--- src/rtl/ov_fifo_reader.sv ---
// Reads one RGB565 frame out of an AL422 FIFO for one of two arbitrated consumers,
// then hands the FIFO back to the write side through the frame_read handshake.
module ov_fifo_reader #(
   parameter int H_PIX     = 320,
   parameter int V_LINES   = 240,
   parameter int RRST_CLKS = 2
) (
   input  logic        clk_25MHz,
   input  logic        rst_n,
   input  logic        new_frame,
   output logic        frame_read,
   output logic        rrst,
   output logic        oe,
   output logic        rclk,
   input  logic [7:0]  fifo_d,
   input  logic [1:0]  req,
   output logic [1:0]  grant,
   output logic [15:0] pixel,
   output logic        pix_valid,
   output logic [8:0]  pix_x,
   output logic [7:0]  pix_y,
   output logic        frame_done
);
   typedef enum logic [1:0] {IDLE, RRST, READ, DONE} state_t;

   localparam int RCW = $clog2(2*RRST_CLKS + 1);
   localparam logic [RCW-1:0] RC_LAST = RCW'(2*RRST_CLKS - 1);
   localparam logic [8:0] LAST_X = 9'(H_PIX - 1);
   localparam logic [7:0] LAST_Y = 8'(V_LINES - 1);

   state_t         state;
   logic           last_gnt;
   logic [RCW-1:0] rst_cnt;
   logic [1:0]     phase;
   logic [7:0]     hi_byte;
   logic [8:0]     nx;
   logic [7:0]     ny;
   logic           last_px;
   logic [1:0]     req_pick;
   logic           owner_lost;
   logic           at_last;

   always_comb begin
      req_pick = req;
      if (req == 2'b11)
         req_pick = last_gnt ? 2'b01 : 2'b10;
   end

   assign owner_lost = (req & grant) == 2'b00;
   assign at_last    = (nx == LAST_X) && (ny == LAST_Y);

   always_ff @(posedge clk_25MHz or negedge rst_n) begin
      if (!rst_n) begin
         state      <= IDLE;
         last_gnt   <= 1'b1;
         rst_cnt    <= '0;
         phase      <= '0;
         hi_byte    <= '0;
         nx         <= '0;
         ny         <= '0;
         last_px    <= 1'b0;
         frame_read <= 1'b1;
         rrst       <= 1'b1;
         oe         <= 1'b1;
         rclk       <= 1'b0;
         grant      <= 2'b00;
         pixel      <= '0;
         pix_valid  <= 1'b0;
         pix_x      <= '0;
         pix_y      <= '0;
         frame_done <= 1'b0;
      end else begin
         pix_valid  <= 1'b0;
         frame_done <= 1'b0;
         // Owner withdrew its request: release the FIFO without signalling completion.
         if ((state == RRST || state == READ) && owner_lost) begin
            state      <= DONE;
            frame_read <= 1'b1;
            rrst       <= 1'b1;
            oe         <= 1'b1;
            rclk       <= 1'b0;
            grant      <= 2'b00;
            pix_x      <= '0;
            pix_y      <= '0;
         end else begin
            case (state)
               IDLE: begin
                  if (new_frame && req != 2'b00) begin
                     state      <= RRST;
                     grant      <= req_pick;
                     last_gnt   <= req_pick[1];
                     frame_read <= 1'b0;
                     rrst       <= 1'b0;
                     oe         <= 1'b1;
                     rclk       <= 1'b1;
                     rst_cnt    <= '0;
                     nx         <= '0;
                     ny         <= '0;
                     last_px    <= 1'b0;
                  end
               end
               RRST: begin
                  if (rst_cnt == RC_LAST) begin
                     state <= READ;
                     rrst  <= 1'b1;
                     oe    <= 1'b0;
                     rclk  <= 1'b1;
                     phase <= 2'd0;
                  end else begin
                     rst_cnt <= rst_cnt + RCW'(1);
                     rclk    <= rst_cnt[0];
                  end
               end
               READ: begin
                  // Final strobe is on the outputs this cycle; finish without another read clock.
                  if (last_px) begin
                     state      <= DONE;
                     frame_done <= 1'b1;
                     frame_read <= 1'b1;
                     oe         <= 1'b1;
                     rclk       <= 1'b0;
                     grant      <= 2'b00;
                  end else begin
                     phase <= phase + 2'd1;
                     case (phase)
                        2'd0: rclk <= 1'b0;
                        2'd1: begin
                           rclk    <= 1'b1;
                           hi_byte <= fifo_d;
                        end
                        2'd2: rclk <= 1'b0;
                        2'd3: begin
                           pixel     <= {hi_byte, fifo_d};
                           pix_valid <= 1'b1;
                           pix_x     <= nx;
                           pix_y     <= ny;
                           last_px   <= at_last;
                           rclk      <= !at_last;
                           if (nx == LAST_X) begin
                              nx <= '0;
                              ny <= ny + 8'd1;
                           end else begin
                              nx <= nx + 9'd1;
                           end
                        end
                     endcase
                  end
               end
               DONE: begin
                  if (!new_frame)
                     state <= IDLE;
               end
            endcase
         end
      end
   end
endmodule

--- config.mk ---
export PLATFORM = asap7
export DESIGN_NAME = ov_fifo_reader
export DESIGN_NICKNAME = d
export VERILOG_FILES = /design/src/rtl/ov_fifo_reader.sv
export SDC_FILE = /design/constraint.sdc
export NUM_CORES = 1
export LEC_CHECK = 0
export ABC_AREA = 1
export BUFFER_PORTS_ARGS = -buffer_cell BUFx2_ASAP7_75t_R
export CELL_PAD_IN_SITES_DETAIL_PLACEMENT = 0
export CELL_PAD_IN_SITES_GLOBAL_PLACEMENT = 1
export CORE_MARGIN = 1
export CORE_UTILIZATION = 45
export CORNER = BC
export DETAILED_ROUTE_END_ITERATION = 8
export HOLD_SLACK_MARGIN = 10.0
export PLACE_DENSITY_LB_ADDON = 0.1
export REMOVE_ABC_BUFFERS = 1
export SLEW_MARGIN = 20
export SYNTH_ARGS = -nofsm -noshare
export SYNTH_HDL_FRONTEND = slang
export SYNTH_SLANG_ARGS = --single-unit
export TNS_END_PERCENT = 20
--- constraint.sdc ---
# times in ps, capacitances in fF
create_clock -name clk_25MHz -period 318 [get_ports clk_25MHz]
set_clock_uncertainty 20 [all_clocks]
set_input_delay 31.8 -clock clk_25MHz [delete_from_list [all_inputs] [get_ports clk_25MHz]]
set_output_delay 31.8 -clock clk_25MHz [all_outputs]
set_load 2 [all_outputs]
--- asap7_excerpts/config.mk ---
# Some lines of asap7/config.mk
# A value set with ?= is a default, which the design's own settings replace.
export DONT_USE_CELLS          = *x1p*_ASAP7* *xp*_ASAP7*
export DONT_USE_CELLS          += SDF* ICG*
export IO_PLACER_H             ?= M4
export IO_PLACER_V             ?= M5
export MIN_ROUTING_LAYER       ?= M2
export MIN_CLK_ROUTING_LAYER   ?= M4
export MAX_ROUTING_LAYER       ?= M7
--- asap7_excerpts/tech.lef ---
# Some lines of asap7/lef/asap7_tech_1x_201209.lef
LAYER M2
  TYPE ROUTING ;
  DIRECTION HORIZONTAL ;
  WIDTH 0.018 ;
  PITCH 0.045 0.036 ;
END M2
LAYER M3
  TYPE ROUTING ;
  DIRECTION VERTICAL ;
  PITCH 0.036 ;
  WIDTH 0.018 ;
END M3
LAYER M4
  TYPE ROUTING ;
  DIRECTION HORIZONTAL ;
  PITCH 0.048 ;
  WIDTH 0.024 ;
END M4
LAYER M5
  TYPE ROUTING ;
  DIRECTION VERTICAL ;
  PITCH 0.048 ;
  WIDTH 0.024 ;
END M5
LAYER M6
  TYPE ROUTING ;
  DIRECTION HORIZONTAL ;
  PITCH 0.064 ;
  WIDTH 0.032 ;
END M6
LAYER M7
  TYPE ROUTING ;
  DIRECTION VERTICAL ;
  PITCH 0.064 ;
  WIDTH 0.032 ;
  TYPE ROUTING ;
  DIRECTION VERTICAL ;
END M7
# Some lines of asap7/lef/asap7sc7p5t_28_R_1x_220121a.lef
SITE asap7sc7p5t
  CLASS CORE ;
  SIZE 0.054 BY 0.270 ;
END asap7sc7p5t
--- asap7_excerpts/setRC.tcl ---
# Some lines of asap7/setRC.tcl
# kohm/um and fF/um, for estimates until the routed wires are extracted.
set_layer_rc -layer M2 -resistance 4.62311E-02 -capacitance 1.84542E-01
set_layer_rc -layer M3 -resistance 3.63251E-02 -capacitance 1.53955E-01
set_layer_rc -layer M4 -resistance 2.03083E-02 -capacitance 1.89434E-01
set_layer_rc -layer M5 -resistance 1.93005E-02 -capacitance 1.71593E-01
set_layer_rc -layer M6 -resistance 1.18619E-02 -capacitance 1.76146E-01
set_layer_rc -layer M7 -resistance 1.25311E-02 -capacitance 1.47030E-01
set_wire_rc -signal -resistance 3.23151E-02 -capacitance 1.73323E-01
set_wire_rc -clock -resistance 5.13971E-02 -capacitance 1.44549E-01
--- asap7_excerpts/cells.lib ---
/* An excerpt, not the whole library; the values are those that the flow read. It holds, for a
   selection of cell families, the type with the most instances after synthesis (run 1). Some cells
   of the worst setup path after layout (run 1) are included. Delay tables are given for some arcs
   of that path, cut to the rows and columns near its slews and loads. Where several tables fit an
   arc's edges, the slowest sets its delay; tables that set no delay on this path are left out. The
   other tables are samples, cut to their first index points. Units and nominal conditions, the same
   in each file, are given once. Everything else is left out. */
/* asap7/lib/NLDM/asap7sc7p5t_INVBUF_RVT_FF_nldm_220122.lib.gz */
library (asap7sc7p5t_INVBUF_RVT_FF_nldm_211120) {
  delay_model : table_lookup;
  capacitive_load_unit (1,ff);
  leakage_power_unit : "1pW";
  time_unit : "1ps";
  voltage_unit : "1V";
  input_threshold_pct_fall : 50;
  input_threshold_pct_rise : 50;
  nom_temperature : 0;
  nom_voltage : 0.77;
  output_threshold_pct_fall : 50;
  output_threshold_pct_rise : 50;
  slew_lower_threshold_pct_fall : 10;
  slew_lower_threshold_pct_rise : 10;
  slew_upper_threshold_pct_fall : 90;
  slew_upper_threshold_pct_rise : 90;
  operating_conditions (PVT_0P77V_0C) {
    process : 1;
    temperature : 0;
    voltage : 0.77;
  }
  lu_table_template (delay_template_7x7_x1) {
    variable_1 : input_net_transition;
    variable_2 : total_output_net_capacitance;
  }
  cell (INVx1_ASAP7_75t_R) {
    area : 0.04374;
    leakage_power () {
      value : 32.6162;
    }
    pin (Y) {
      direction : output;
      function : "!A";
      max_capacitance : 46.08;
    }
    pin (A) {
      direction : input;
      capacitance : 0.683716;
    }
  }
  cell (INVx6_ASAP7_75t_R) {
    area : 0.11664;
    pin (Y) {
      direction : output;
      function : "!A";
      max_capacitance : 368.64;
      timing () {
        related_pin : "A";
        timing_sense : negative_unate;
        timing_type : combinational;
        cell_rise (delay_template_7x7_x1) {
          index_1 ("40, 80, 160");
          index_2 ("5.76, 11.52, 23.04");
          values ( \
            "12.6889, 17.5425, 24.853", \
            "16.9964, 23.512, 33.1053", \
            "23.2498, 31.8147, 45.0413" \
          );
        }
      }
    }
    pin (A) {
      direction : input;
      capacitance : 3.86653;
    }
  }
}
/* asap7/lib/NLDM/asap7sc7p5t_OA_RVT_FF_nldm_211120.lib.gz */
library (asap7sc7p5t_OA_RVT_FF_nldm_211120) {
  lu_table_template (delay_template_7x7_x1) {
    variable_1 : input_net_transition;
    variable_2 : total_output_net_capacitance;
  }
  power_lut_template (power_template_7x7_x1) {
    variable_1 : input_transition_time;
    variable_2 : total_output_net_capacitance;
  }
  cell (OA21x2_ASAP7_75t_R) {
    area : 0.10206;
    pin (Y) {
      direction : output;
      function : "(A1 * B) + (A2 * B)";
      max_capacitance : 92.16;
      timing () {
        related_pin : "B";
        timing_sense : positive_unate;
        timing_type : combinational;
        when : "(A1 * !A2)";
        cell_rise (delay_template_7x7_x1) {
          index_1 ("10, 20");
          index_2 ("1.44, 2.88");
          values ( \
            "17.1387, 19.688", \
            "18.9316, 21.4773" \
          );
        }
      }
    }
    pin (A1) {
      direction : input;
      capacitance : 0.618357;
    }
    pin (A2) {
      direction : input;
      capacitance : 0.64849;
    }
    pin (B) {
      direction : input;
      capacitance : 0.636321;
    }
  }
  cell (OAI21x1_ASAP7_75t_R) {
    area : 0.11664;
    leakage_power () {
      value : 91.5746;
    }
    pin (Y) {
      direction : output;
      function : "(!A1 * !A2) + (!B)";
      max_capacitance : 46.08;
      internal_power () {
        related_pin : "B";
        when : "(!A1 * A2)";
        rise_power (power_template_7x7_x1) {
          index_1 ("5, 10");
          index_2 ("0.72, 1.44");
          values ( \
            "0.448331, 0.457", \
            "0.437945, 0.443176" \
          );
        }
      }
    }
    pin (A1) {
      direction : input;
      capacitance : 1.23921;
    }
    pin (A2) {
      direction : input;
      capacitance : 1.07892;
    }
    pin (B) {
      direction : input;
      capacitance : 1.37889;
    }
  }
}
/* asap7/lib/NLDM/asap7sc7p5t_SIMPLE_RVT_FF_nldm_211120.lib.gz */
library (asap7sc7p5t_SIMPLE_RVT_FF_nldm_250407) {
  lu_table_template (delay_template_7x7) {
    variable_1 : input_net_transition;
    variable_2 : total_output_net_capacitance;
  }
  cell (AND3x4_ASAP7_75t_R) {
    area : 0.20412;
    pin (Y) {
      direction : output;
      function : "(A * B * C)";
      max_capacitance : 184.32;
      timing () {
        related_pin : "A";
        timing_sense : positive_unate;
        timing_type : combinational;
        cell_rise (delay_template_7x7) {
          index_1 ("10, 20, 40");
          index_2 ("2.88, 5.76, 11.52");
          values ( \
            "20.2761, 23.2272, 28.1232", \
            "23.0439, 25.983, 30.875", \
            "27.0469, 30.0486, 35.0354" \
          );
        }
      }
    }
    pin (A) {
      direction : input;
      capacitance : 1.08526;
    }
    pin (B) {
      direction : input;
      capacitance : 1.04071;
    }
    pin (C) {
      direction : input;
      capacitance : 1.07619;
    }
  }
  cell (NAND2x1_ASAP7_75t_R) {
    area : 0.08748;
    cell_leakage_power : 73.0228;
    leakage_power () {
      value : 73.0228;
    }
    pin (Y) {
      direction : output;
      function : "(!A) + (!B)";
      max_capacitance : 46.08;
      timing () {
        related_pin : "B";
        timing_sense : negative_unate;
        timing_type : combinational;
        cell_rise (delay_template_7x7) {
          index_1 ("40, 80");
          index_2 ("0.72, 1.44");
          values ( \
            "13.3297, 16.99", \
            "18.2496, 23.0692" \
          );
        }
      }
    }
    pin (A) {
      direction : input;
      capacitance : 1.07898;
    }
    pin (B) {
      direction : input;
      capacitance : 1.08055;
    }
  }
  cell (NOR2x1_ASAP7_75t_R) {
    area : 0.08748;
    cell_leakage_power : 45.8729;
    leakage_power () {
      value : 45.8729;
    }
    pin (Y) {
      direction : output;
      function : "(!A * !B)";
      max_capacitance : 46.08;
    }
    pin (A) {
      direction : input;
      capacitance : 1.08944;
    }
    pin (B) {
      direction : input;
      capacitance : 1.10419;
    }
  }
  cell (NOR2x2_ASAP7_75t_R) {
    area : 0.1458;
    pin (Y) {
      direction : output;
      function : "(!A * !B)";
      max_capacitance : 92.16;
      timing () {
        related_pin : "B";
        timing_sense : negative_unate;
        timing_type : combinational;
        cell_rise (delay_template_7x7) {
          index_1 ("10, 20");
          index_2 ("5.76, 11.52, 23.04");
          values ( \
            "13.4041, 20.9057, 35.7729", \
            "16.54, 24.08, 38.9748" \
          );
        }
      }
    }
    pin (A) {
      direction : input;
      capacitance : 2.10831;
    }
    pin (B) {
      direction : input;
      capacitance : 2.22658;
    }
  }
}
/* asap7/lib/NLDM/asap7sc7p5t_SEQ_RVT_FF_nldm_220123.lib */
library (asap7sc7p5t_SEQ_RVT_FF_nldm_220123) {
  power_lut_template (passive_power_template_7x1) {
    variable_1 : input_transition_time;
  }
  cell (DFFASRHQNx1_ASAP7_75t_R) {
    area : 0.37908;
    leakage_power () {
      value : 190.671;
    }
    pin (QN) {
      direction : output;
      function : "IQN";
      max_capacitance : 46.08;
    }
    pin (CLK) {
      direction : input;
      capacitance : 0.503152;
      internal_power () {
        when : "(!D * !RESETN * !SETN * !QN)";
        rise_power (passive_power_template_7x1) {
          index_1 ("5, 10");
          values ( \
            "0.3345, 0.32966" \
          );
        }
      }
    }
    pin (D) {
      direction : input;
      capacitance : 0.623429;
    }
    pin (RESETN) {
      direction : input;
      capacitance : 0.802909;
    }
    pin (SETN) {
      direction : input;
      capacitance : 1.16446;
    }
    ff (IQN,IQNN) {
      clear : "!SETN";
      clocked_on : "CLK";
      next_state : "!D";
      preset : "!RESETN";
    }
  }
}
# Use of the excerpt's cells after synthesis (run 1)
# synth_cells_by_type
cell_type,count,total_area_um2
DFFASRHQNx1,75,28.431
INVx1,71,3.106
NOR2x1,47,4.112
OAI21x1,36,4.199
NAND2x1,35,3.062
OA21x2,7,0.714
NOR2x2,4,0.583
AND3x4,1,0.204
INVx6,1,0.117
types not in the excerpt (26),131,15.178
all cells,408,59.705

# Slew, load and delay along the final worst setup path (run 1)
# Loads are pin plus wire capacitance. Wire resistance can move a delay away from a plain table lookup.
# layout_path_start
kind,reg-to-reg
launch_clk_at_ps,47.2
# layout_arcs
cell_type,arc,edge_in_out,wire_delay_in_ps,in_slew_ps,fanout,load_fF,arc_delay_ps
DFFASRHQNx1,CLK to QN,rise to fall,0.0,17.2,6,11.48,74.8
INVx6,A to Y,fall to rise,0.8,69.8,6,7.06,17.0
AND3x4,A to Y,rise to rise,0.9,22.1,2,3.08,23.6
NAND2x2,B to Y,rise to fall,0.4,11.2,3,4.14,9.7
NOR2x2,B to Y,fall to rise,0.4,15.3,18,21.91,31.5
INVx8,A to Y,rise to fall,9.3,80.0,35,42.15,26.5
NAND2x1,B to Y,fall to rise,12.1,67.6,1,0.69,16.5
OA21x2,B to Y,rise to rise,0.0,18.0,1,0.66,17.2
# layout_capture
t_arrival_ps,287.9
required_time_ps,331.5
setup_slack_ps,43.6

==> metrics.txt, run 1 <==
DP Wirelength 741 um; Max stage delay cell, worst path DFFASRHQNx1; largest net degree at the start of global routing 41; Max VDD drop 5360 uV; Fin Hold WS 13.6 ps; placed cell area 67.7 sq um; Crit. End Element flop; placed insts 607; P&R area growth vs syn 21.8%; share of layout cells above drive strength 1 27.1%; GRT overflow 0; drt pass-1 iters 2; die height 13.5 um; Worst path max stage delay 75 ps; I/O Buffers 53; Final Slew Violations 0; Initial Utilization 46.0%; synth unique cells 35; Synth area leader DFFASRHQNx1; worst flop-to-flop path endpoint nx[0]; CORE AREA 130 sq um; first-pass GRT wire length 1740 um; CTS Buffer Depth 2; IO Pins 54; clock latency on the worst-skew pair 47 ps; initial detailed-routing violation count 77; clock transition at the registers of the reported paths 17 ps; M2 wire length 407 um; Antenna Cells 0; Fin. Hold Viols 0; Tcrit/Tclk final 86.3%; Die X 13.5 um; startpoint types flop; crit path max fanout 35; Layout Cells excl Fill 666; full die area 183 sq um; TritonCTS clock tree built; DR WL M3 520 um; postcts setup bufs 0; Synth Flop Type DFFASRHQNx1; R2R Path Start state[1]; run status complete, no violations; H-tree depth reported by CTS 3; Rows 42; routed wl M4 62 um; Fin Setup TNS 0 ps; vias in the first global route 3,844; nets 590; Overall Global Routing Usage 7.52%; Hold Crit Class in2reg; drt wl/cell 1.54 um; GP Congestion 0.516; FILL cells 731; CTS Buf Count 9; number of synthesized register bits 75; Peak Freq 3.64 GHz; hold_sp req[0]; internal reg-to-reg setup slack 44 ps; post-cts sizing count 0; crit-path cells INVx6 > AND3x4 > NAND2x2 > NOR2x2 > INVx8 > NAND2x1 > OA21x2; Post-Synthesis Cells 408; DRT Wirelength 1030 um; via count 3,935; Pwr per Cell Area 18,400 nW/um^2; Slew @ Worst Pin 115 ps; Residual DRC 0; clk sinks 75; Slew headroom 64.0%; top cell type's share of synthesized area 47.6%; critical path type reg2reg; leakage 35.2 nW; Post-Syn Area per Cell 0.146 sq um; crit path DAT 288 ps; RSZ-0062 raised after global routing false; Finished Cell Area 72.7 sq um; routed vias/inst 5.91; Worst Reg-to-Reg Cells 7; Root Buffer BUFx4; Ys Warns 1; CP required 332 ps; Synth async-reset ratio 100%; Period minus WS final 274 ps; setup violators final 0; synthesized cell area 59.7 sq um; MaxCap Viol Count 0; post-synthesis sequential area ratio 47.6%; Hold Path Sink frame_done; Antenna Nets Post-Route 0; synth top area cells DFFASRHQNx1 (48%), OAI21x1 (7.0%), NOR2x1 (6.9%); cell count of the worst hold path 5
[per-layer routing]
layer  part of all wire [%]  vias up  track usage (%)
M7                        0        -                0
M6                        0        0                0
M5                      3.5        0             2.70
M4                      6.0       47             2.36
M3                       51      154             15.3
M2                       40     2190             16.5
M1                        -     1544                -
[layout by cell type, fill, tap and decap left out, drive strengths merged]
cell,instances
INV,82
OAI21,36
NAND3,9
AND4,1
OA21,7
BUF,114
AND3,10
NOR3,3
DFFASRHQN,75
OR2,1
AND2,8
TIEHI,75
AO22,1
NAND2,40
NOR2,51
AOI21,15
OAI22,19
OR4,1
XNOR2,1
XOR2,4
AO21,29
[state kept, by name (all words and copies together), names as in the netlist]
register,flops
frame_done,1
frame_read,1
grant,2
hi_byte,8
last_gnt,1
last_px,1
nx,9
ny,8
oe,1
phase,2
pix_valid,1
pix_x,9
pix_y,8
pixel,16
rclk,1
rrst,1
rst_cnt,3
state,2
[area by class of cell]
cell class                      count  area [sq um]  share of cell area, %
Multi-Input combinational cell    236          25.4                   35.0
Sequential cell                    75          28.4                   39.1
Tap cell                           84          2.45                   3.37
Tie cell                           75          3.28                   4.51
Clock buffer                       13          1.63                   2.25
Timing Repair Buffer              101          7.49                   10.3
Clock inverter                      3         0.219                  0.301
Inverter                           79          3.78                   5.19
[worst max-delay path by stage]
stage             start       end
3_3_place_gp   state[1]     nx[2]
2_1_floorplan  state[1]  pix_x[0]
5_1_grt        state[1]     nx[0]
6_report       state[1]     nx[0]
3_5_place_dp   state[1]     nx[2]
4_1_cts        state[1]     nx[2]
[critical path, delay by kind of cell (launching register included)]
family | cells | cell delay [ps]
buffers and inverters | 2 | 44
AND/OR/NAND/NOR | 4 | 81
flip-flops | 1 | 75
AO/OA/AOI/OAI | 1 | 17
[timing repair]
action | in CTS | in global routing
setup endpoints to repair | 0 | 0
hold endpoints to repair | 60 | 0
hold buffers | 43 | 0
[cells in the mapped netlist (all sizes together) (3+ instances only)]
cell type  number
NOR3            3
OAI21          36
OAI22          19
INV            79
AND2            8
AOI21          15
BUF            17
NAND3           9
NOR2           51
DFFASRHQN      75
NAND2          40
AO21           29
OA21            7
XOR2            4
AND3           10
[report_power, final]
group	internal [W]	leakage [nW]	total, W	switching [W]
clock network	0.000132	1.48	0.000257	0.000124
logic	0.000211	25.6	0.000591	0.000380
registers	0.000390	8.16	0.000488	0.0000980
total	0.000733	35.2	0.00134	0.000602
[kinds of logic after synthesis]
| family | synth area share, % |
|---|---|
| and+or+nand+nor | 20.9 |
| AOI/OAI and AO/OA | 20.3 |
| buffers and inverters | 9.74 |
| DFF | 47.6 |
| xor gates and xnor gates | 1.37 |
| other | 0.0733 |
[through the flow]
stage / worst slack [ps] / util, % / power [W]
2_1_floorplan: 52.4 / - / 0.000966
3_3_place_gp: 58.0 / 52.2 / 0.00107
3_5_place_dp: 54.1 / 52.2 / 0.00108
4_1_cts: 50.7 / 56.0 / 0.00135
5_1_grt: 35.1 / 56.0 / 0.00139
6_report: 43.6 / 56.0 / 0.00134
No activity file was read; power rests on OpenSTA's default activity.
==> run 2: changes to the inputs <==
--- a/config.mk
+++ b/config.mk
@@ -18,2 +18,3 @@
 export REMOVE_ABC_BUFFERS = 1
+export SETUP_SLACK_MARGIN = 10.0
 export SLEW_MARGIN = 20
==> constraint.sdc (replaced) <==
# times in ps, capacitances in fF
create_clock -name clk_25MHz -period 318 [get_ports clk_25MHz]
set_clock_uncertainty 20 [all_clocks]
set_input_delay 0 -clock clk_25MHz [delete_from_list [all_inputs] [get_ports clk_25MHz]]
set_output_delay 0 -clock clk_25MHz [all_outputs]
set_load 2 [all_outputs]
==> run 2 against run 1 <==
Against the previous run:
- sequential share of layout area decreased by 1.6 points
- clock power about the same
- worst hold slack got worse by 2.0 ps
- total power up 2.8%
- non-clock buffer count is 43 higher
- worst setup slack better by 2.0 ps
- die area unchanged
- count of clock-buffer cells in the layout stayed put
- largest cell class unchanged
==> metrics.txt, run 2 (same netlist as run 1, synthesis figures left out) <==
post-layout util 58.4% (+2.4 points); Top reg by flops pixel; Fin Setup TNS 0 ps (unchanged); P&R area growth vs syn 27.0%; Worst path max stage delay 76 ps (about the same); Tcrit/Tclk final 85.6% (-0.64 points); IO Pins 54 (unchanged); crit-path cells NOR2x2 > INVx3 > NOR2x1 > AO22x1 > BUFx3 > OAI22x1; Power, Total 0.00137 W (+2.8%); share of layout cells above drive strength 1 32.2% (+5.0 points); nets 633 (+7.3%); vias in the first global route 4,021 (+4.6%); clock latency on the worst-skew pair 47 ps (about the same); GRT overflow 0 (unchanged); run status complete, no violations; most frequent cells in the layout BUFx2 (140), DFFASRHQNx1 (75), TIEHIx1 (75); M2 wire length 421 um (+3.4%); most common cell after layout, fill and taps aside BUFx2; FILL cells 721 (-1.4%); Top Registers pixel: 16 flops, nx: 9 flops, pix_x: 9 flops; crit path DAT 285 ps (-3 ps); Hold Crit Class in2async; leakage 37.4 nW (+6.0%); initial detailed-routing violation count 59 (-23%); full die area 183 sq um (unchanged); CTS Buf Count 9 (unchanged); Reg area 28.4 sq um (unchanged); setup violators final 0 (unchanged); Pwr per Cell Area 18,100 nW/um^2 (-1.5%); RSZ-0062 raised after global routing false; Peak Freq 3.67 GHz (+0.75%); startpoint types flop; CTS Buffer Depth 2 (unchanged); multi-input combinational cell area 25.4 sq um (unchanged); DR WL M3 543 um (+4.4%); routed vias/inst 5.77 (-2.4%); Slew @ Worst Pin 126 ps (+10.8 ps); Period minus WS final 272 ps (-2.05 ps); clock transition at the registers of the reported paths 17 ps (about the same); Overall Global Routing Usage 7.84% (+0.32 points); critical path type reg2reg; TritonCTS clock tree built; Root Buffer BUFx4; Die X 13.5 um (unchanged); Fin. Hold Viols 0 (unchanged); Antenna Cells 0 (unchanged); Residual DRC 0 (unchanged); I/O Buffers 53 (unchanged); Max stage delay cell, worst path DFFASRHQNx1; DP Wirelength 741 um (unchanged); Crit. End Element flop; H-tree depth reported by CTS 3 (unchanged); clk sinks 75 (unchanged); largest net degree at the start of global routing 41 (unchanged); CORE AREA 130 sq um (unchanged); Max VDD drop 5500 uV (+2.7%); Final Slew Violations 0 (unchanged); CP required 330 ps (about the same); routed wl M4 64 um (+3.2%); first-pass GRT wire length 1830 um (+4.8%); Initial Utilization 46.0% (unchanged); internal reg-to-reg setup slack 46 ps (+2 ps); Rows 42 (unchanged); drt pass-1 iters 2 (unchanged); die height 13.5 um (unchanged); DRT Wirelength 1070 um (+3.8%); postcts setup bufs 0 (unchanged); Antenna Nets Post-Route 0 (unchanged); crit path max fanout 17 (-51%); MaxCap Viol Count 0 (unchanged); drt wl/cell 1.50 um (-2.5%); max reg flops 16 (unchanged); GP Congestion 0.516 (unchanged); Slew headroom 60.7% (-3.4 points); via count 4,090 (+3.9%)
## run 2: cell count changes in the layout (fill, tap and decap cells not counted), sizes merged
cell / before / now
BUF: 114 / 157
## run 2: final timing paths
path	start	to	depth (start not counted)
worst max register to register	state[1]	pix_y[6]	6
worst max-delay path	state[1]	pix_y[6]	6
min in group clk_25MHz	new_frame	last_gnt	8
worst min register to register	pix_x[0]	pix_x[0]	1
max in group asynchronous	rst_n	rrst	8
worst min-delay path	rst_n	last_px	8
## run 2: worst max-delay path, delay by kind of cell (launching register included)
family	cells	cell delay (ps)
buffers and inverters	2	48
AO/OA/AOI/OAI	2	37
AND/OR/NAND/NOR	2	59
flip-flops	1	76
## run 2: per-stage QoR
step | std cells | hold slack, ps | setup slack (ps) | cell area [sq um]
after floorplan | 465 | -45.8 | 52.4 | 60.9
after global placement | 607 | -2.91 | 58.0 | 67.7
after global routing | 709 | 11.3 | 39.8 | 75.8
after CTS | 709 | 10.4 | 50.7 | 75.8
final | 709 | 11.5 | 45.7 | 75.8
after detailed placement | 607 | -2.92 | 54.1 | 67.7
## run 2: layer usage
| metal | GRT usage [%] | share of wire, % | up-vias |
|---|---|---|---|
| M7 | 0 | 0 | - |
| M6 | 0 | 0 | 0 |
| M5 | 2.70 | 3.6 | 0 |
| M4 | 2.41 | 6.0 | 51 |
| M3 | 16.0 | 51 | 157 |
| M2 | 17.2 | 39 | 2252 |
| M1 | - | - | 1630 |
## run 2: cell type report
class                           instances  area share [%]
Inverter                               79            4.98
Clock inverter                          3           0.288
Clock buffer                           13            2.15
Multi-Input combinational cell        236            33.5
Sequential cell                        75            37.5
Tie cell                               75            4.33
Timing Repair Buffer                  144            14.0
Tap cell                               84            3.23
## run 2: report_power, final
group | leakage [nW] | switching, W | total [W] | internal, W
Combinational | 27.7 | 0.000389 | 0.000627 | 0.000238
Sequential | 8.16 | 0.0000981 | 0.000488 | 0.000390
Clock | 1.48 | 0.000125 | 0.000258 | 0.000132
## run 2: what timing repair did
action                    4_1_cts  5_1_grt
hold endpoints to repair      121        0
hold buffers                   86        0
gates resized for setup         0        0
==> run 3: changes to the inputs <==
Settings changed: MAX_ROUTING_LAYER set to M5.
==> run 3 against run 2 <==
Against the previous run:
- non-clock buffer count rose by 2
- highest routed layer unchanged
- global-route usage rose by 2.6 points
- die area did not move
- count of clock-buffer cells in the layout rose by 1
- register-to-register slack barely moved
- critical path depth did not move
- worst hold slack improved by 0.75 ps
==> metrics.txt, run 3 (same netlist as run 1, synthesis figures left out) <==
run status complete, no violations; switching share of power 44.0% (-0.57 points); vias in the first global route 4,027 (+0.15%); critical path type reg2reg; IO Pins 54 (unchanged); Worst path max stage delay 75 ps (about the same); P&R area growth vs syn 27.5%; die height 13.5 um (unchanged); GRT overflow 0 (unchanged); startpoint types flop; clk sinks 75 (unchanged); Peak Freq 3.67 GHz (-0.16%); Crit. End Element flop; TritonCTS clock tree built; setup violators final 0 (unchanged); Fin Setup TNS 0 ps (unchanged); Hold Crit Class in2reg; Max stage delay cell, worst path DFFASRHQNx1; DP Wirelength 746 um (+0.57%); Top Registers pixel: 16 flops, nx: 9 flops, pix_x: 9 flops; crit-path cells NOR2x2 > INVx3 > NOR2x1 > AO22x1 > BUFx3 > OAI22x1; clock latency on the worst-skew pair 48 ps (about the same); Tcrit/Tclk final 85.8% (+0.14 points); Rows 42 (unchanged); Top reg by flops pixel; Slew @ Worst Pin 132 ps (+5.77 ps); CTS Hold Bufs 88 (+2.3%); Root Buffer BUFx4; placed insts 607 (unchanged); most frequent cells in the layout BUFx2 (142), DFFASRHQNx1 (75), TIEHIx1 (75); CTS Buffer Depth 2 (unchanged); routed wl M4 68 um (+6.3%); GP Congestion 0.559 (+8.4%); first-pass GRT wire length 1850 um (+1.1%); Fin Hold WS 12.3 ps (+0.746 ps); drt wl/cell 1.53 um (+1.8%); initial detailed-routing violation count 114 (+93%); Period minus WS final 273 ps (+0.445 ps); CTS Buf Count 9 (unchanged); M2 wire length 415 um (-1.4%); drt pass-1 iters 2 (unchanged); I/O Buffers 53 (unchanged); MaxCap Viol Count 0 (unchanged); clock share of power 19.8% (+1.0 points); Pint 0.000783 W (+3.0%); postcts setup bufs 0 (unchanged); leakage 37.7 nW (+0.84%); largest net degree at the start of global routing 41 (unchanged); Max VDD drop 5880 uV (+6.8%); Sequential Power Share 34.9% (-0.7 points); Initial Utilization 46.0% (unchanged); crit path max fanout 17 (unchanged); routed vias/inst 5.82 (+0.89%); RSZ-0062 raised after global routing false; CP required 331 ps (about the same); Die X 13.5 um (unchanged); Pwr per Cell Area 18,400 nW/um^2 (+1.5%); max reg flops 16 (unchanged); combinational power share 45.2% (-0.5 points); Fin. Hold Viols 0 (unchanged); DR WL M3 567 um (+4.4%); Antenna Cells 0 (unchanged); clock transition at the registers of the reported paths 18 ps (about the same); full die area 183 sq um (unchanged); Overall Global Routing Usage 10.4% (+2.6 points); share of layout cells above drive strength 1 32.4% (+0.22 points); FILL cells 711 (-1.4%); via count 4,138 (+1.2%); most common cell after layout, fill and taps aside BUFx2; CORE AREA 130 sq um (unchanged); Slew headroom 58.9% (-1.8 points); Antenna Nets Post-Route 0 (unchanged); Layout Cells excl Fill 711 (+0.28%); nets 635 (+0.32%); DRT Wirelength 1090 um (+2.1%); Final Slew Violations 0 (unchanged); Residual DRC 0 (unchanged); crit path DAT 286 ps (about the same); post-cts sizing count 0 (unchanged); H-tree depth reported by CTS 3 (unchanged); Psw 0.000616 W (+0.62%)
==> run 3: cell count changes in the layout (fill, tap and decap cells not counted) <==
cell | previous run | this run
INVx4 | 0 | 1
INVx3 | 7 | 5
BUFx2 | 140 | 142
BUFx12 | 2 | 3
==> run 3: power by group through the flow <==
stage	logic [W]	registers (W)	clock network (W)
2_1_floorplan	0.000474	0.000493	0
3_3_place_gp	0.000577	0.000496	0
5_1_grt	0.000668	0.000496	0.000294
6_report	0.000633	0.000489	0.000278
4_1_cts	0.000635	0.000490	0.000283
3_5_place_dp	0.000580	0.000498	0
==> run 3: metrics by stage <==
| stage | setup slack (ps) | power [W] | util [%] | cell area [sq um] |
|---|---|---|---|---|
| 6_report | 45.2 | 0.00140 | 58.7 | 76.2 |
| 5_1_grt | 41.0 | 0.00146 | 58.7 | 76.2 |
| 4_1_cts | 51.3 | 0.00141 | 58.7 | 76.2 |
| 3_5_place_dp | 54.5 | 0.00108 | 52.2 | 67.7 |
| 3_3_place_gp | 57.9 | 0.00107 | 52.2 | 67.7 |
| 2_1_floorplan | 52.4 | 0.000966 | - | 60.9 |
==> run 3: critical path: cells and delay by family (launching register included) <==
kind	cells	cell delay, ps
simple gates	2	58
buf+inv	2	48
compound gates	2	37
flops	1	75
==> run 3: final timing paths <==
path | depth (start not counted) | from | end | slack [ps]
max in group asynchronous | 8 | rst_n | rrst | 185
setup reg to reg | 6 | state[1] | pix_y[6] | 45
hold reg to reg | 1 | pix_x[0] | pix_x[0] | 18
hold / removal | 8 | new_frame | last_gnt | 12
min in group asynchronous | 8 | rst_n | ny[7] | 14
setup / recovery | 6 | state[1] | pix_y[6] | 45
==> run 3: cell type report <==
class | instances | area [sq um] | area share (%)
clock buffer | 14 | 1.87 | 2.45
clock inverter | 2 | 0.160 | 0.211
inverter | 79 | 3.78 | 4.96
multi-input combinational | 236 | 25.4 | 33.4
sequential | 75 | 28.4 | 37.3
tap | 84 | 2.45 | 3.22
tie | 75 | 3.28 | 4.31
timing repair buffer | 146 | 10.8 | 14.1
==> run 3: metal layers <==
metal  vias up  part of all wire (%)  global-route usage (%)
M1        1634                     -                       -
M2        2293                    38                    17.7
M3         162                    52                    16.3
M4          49                   6.2                    2.03
M5           0                   3.5                    3.00
M6           0                     0                       -
M7           -                     0                       -
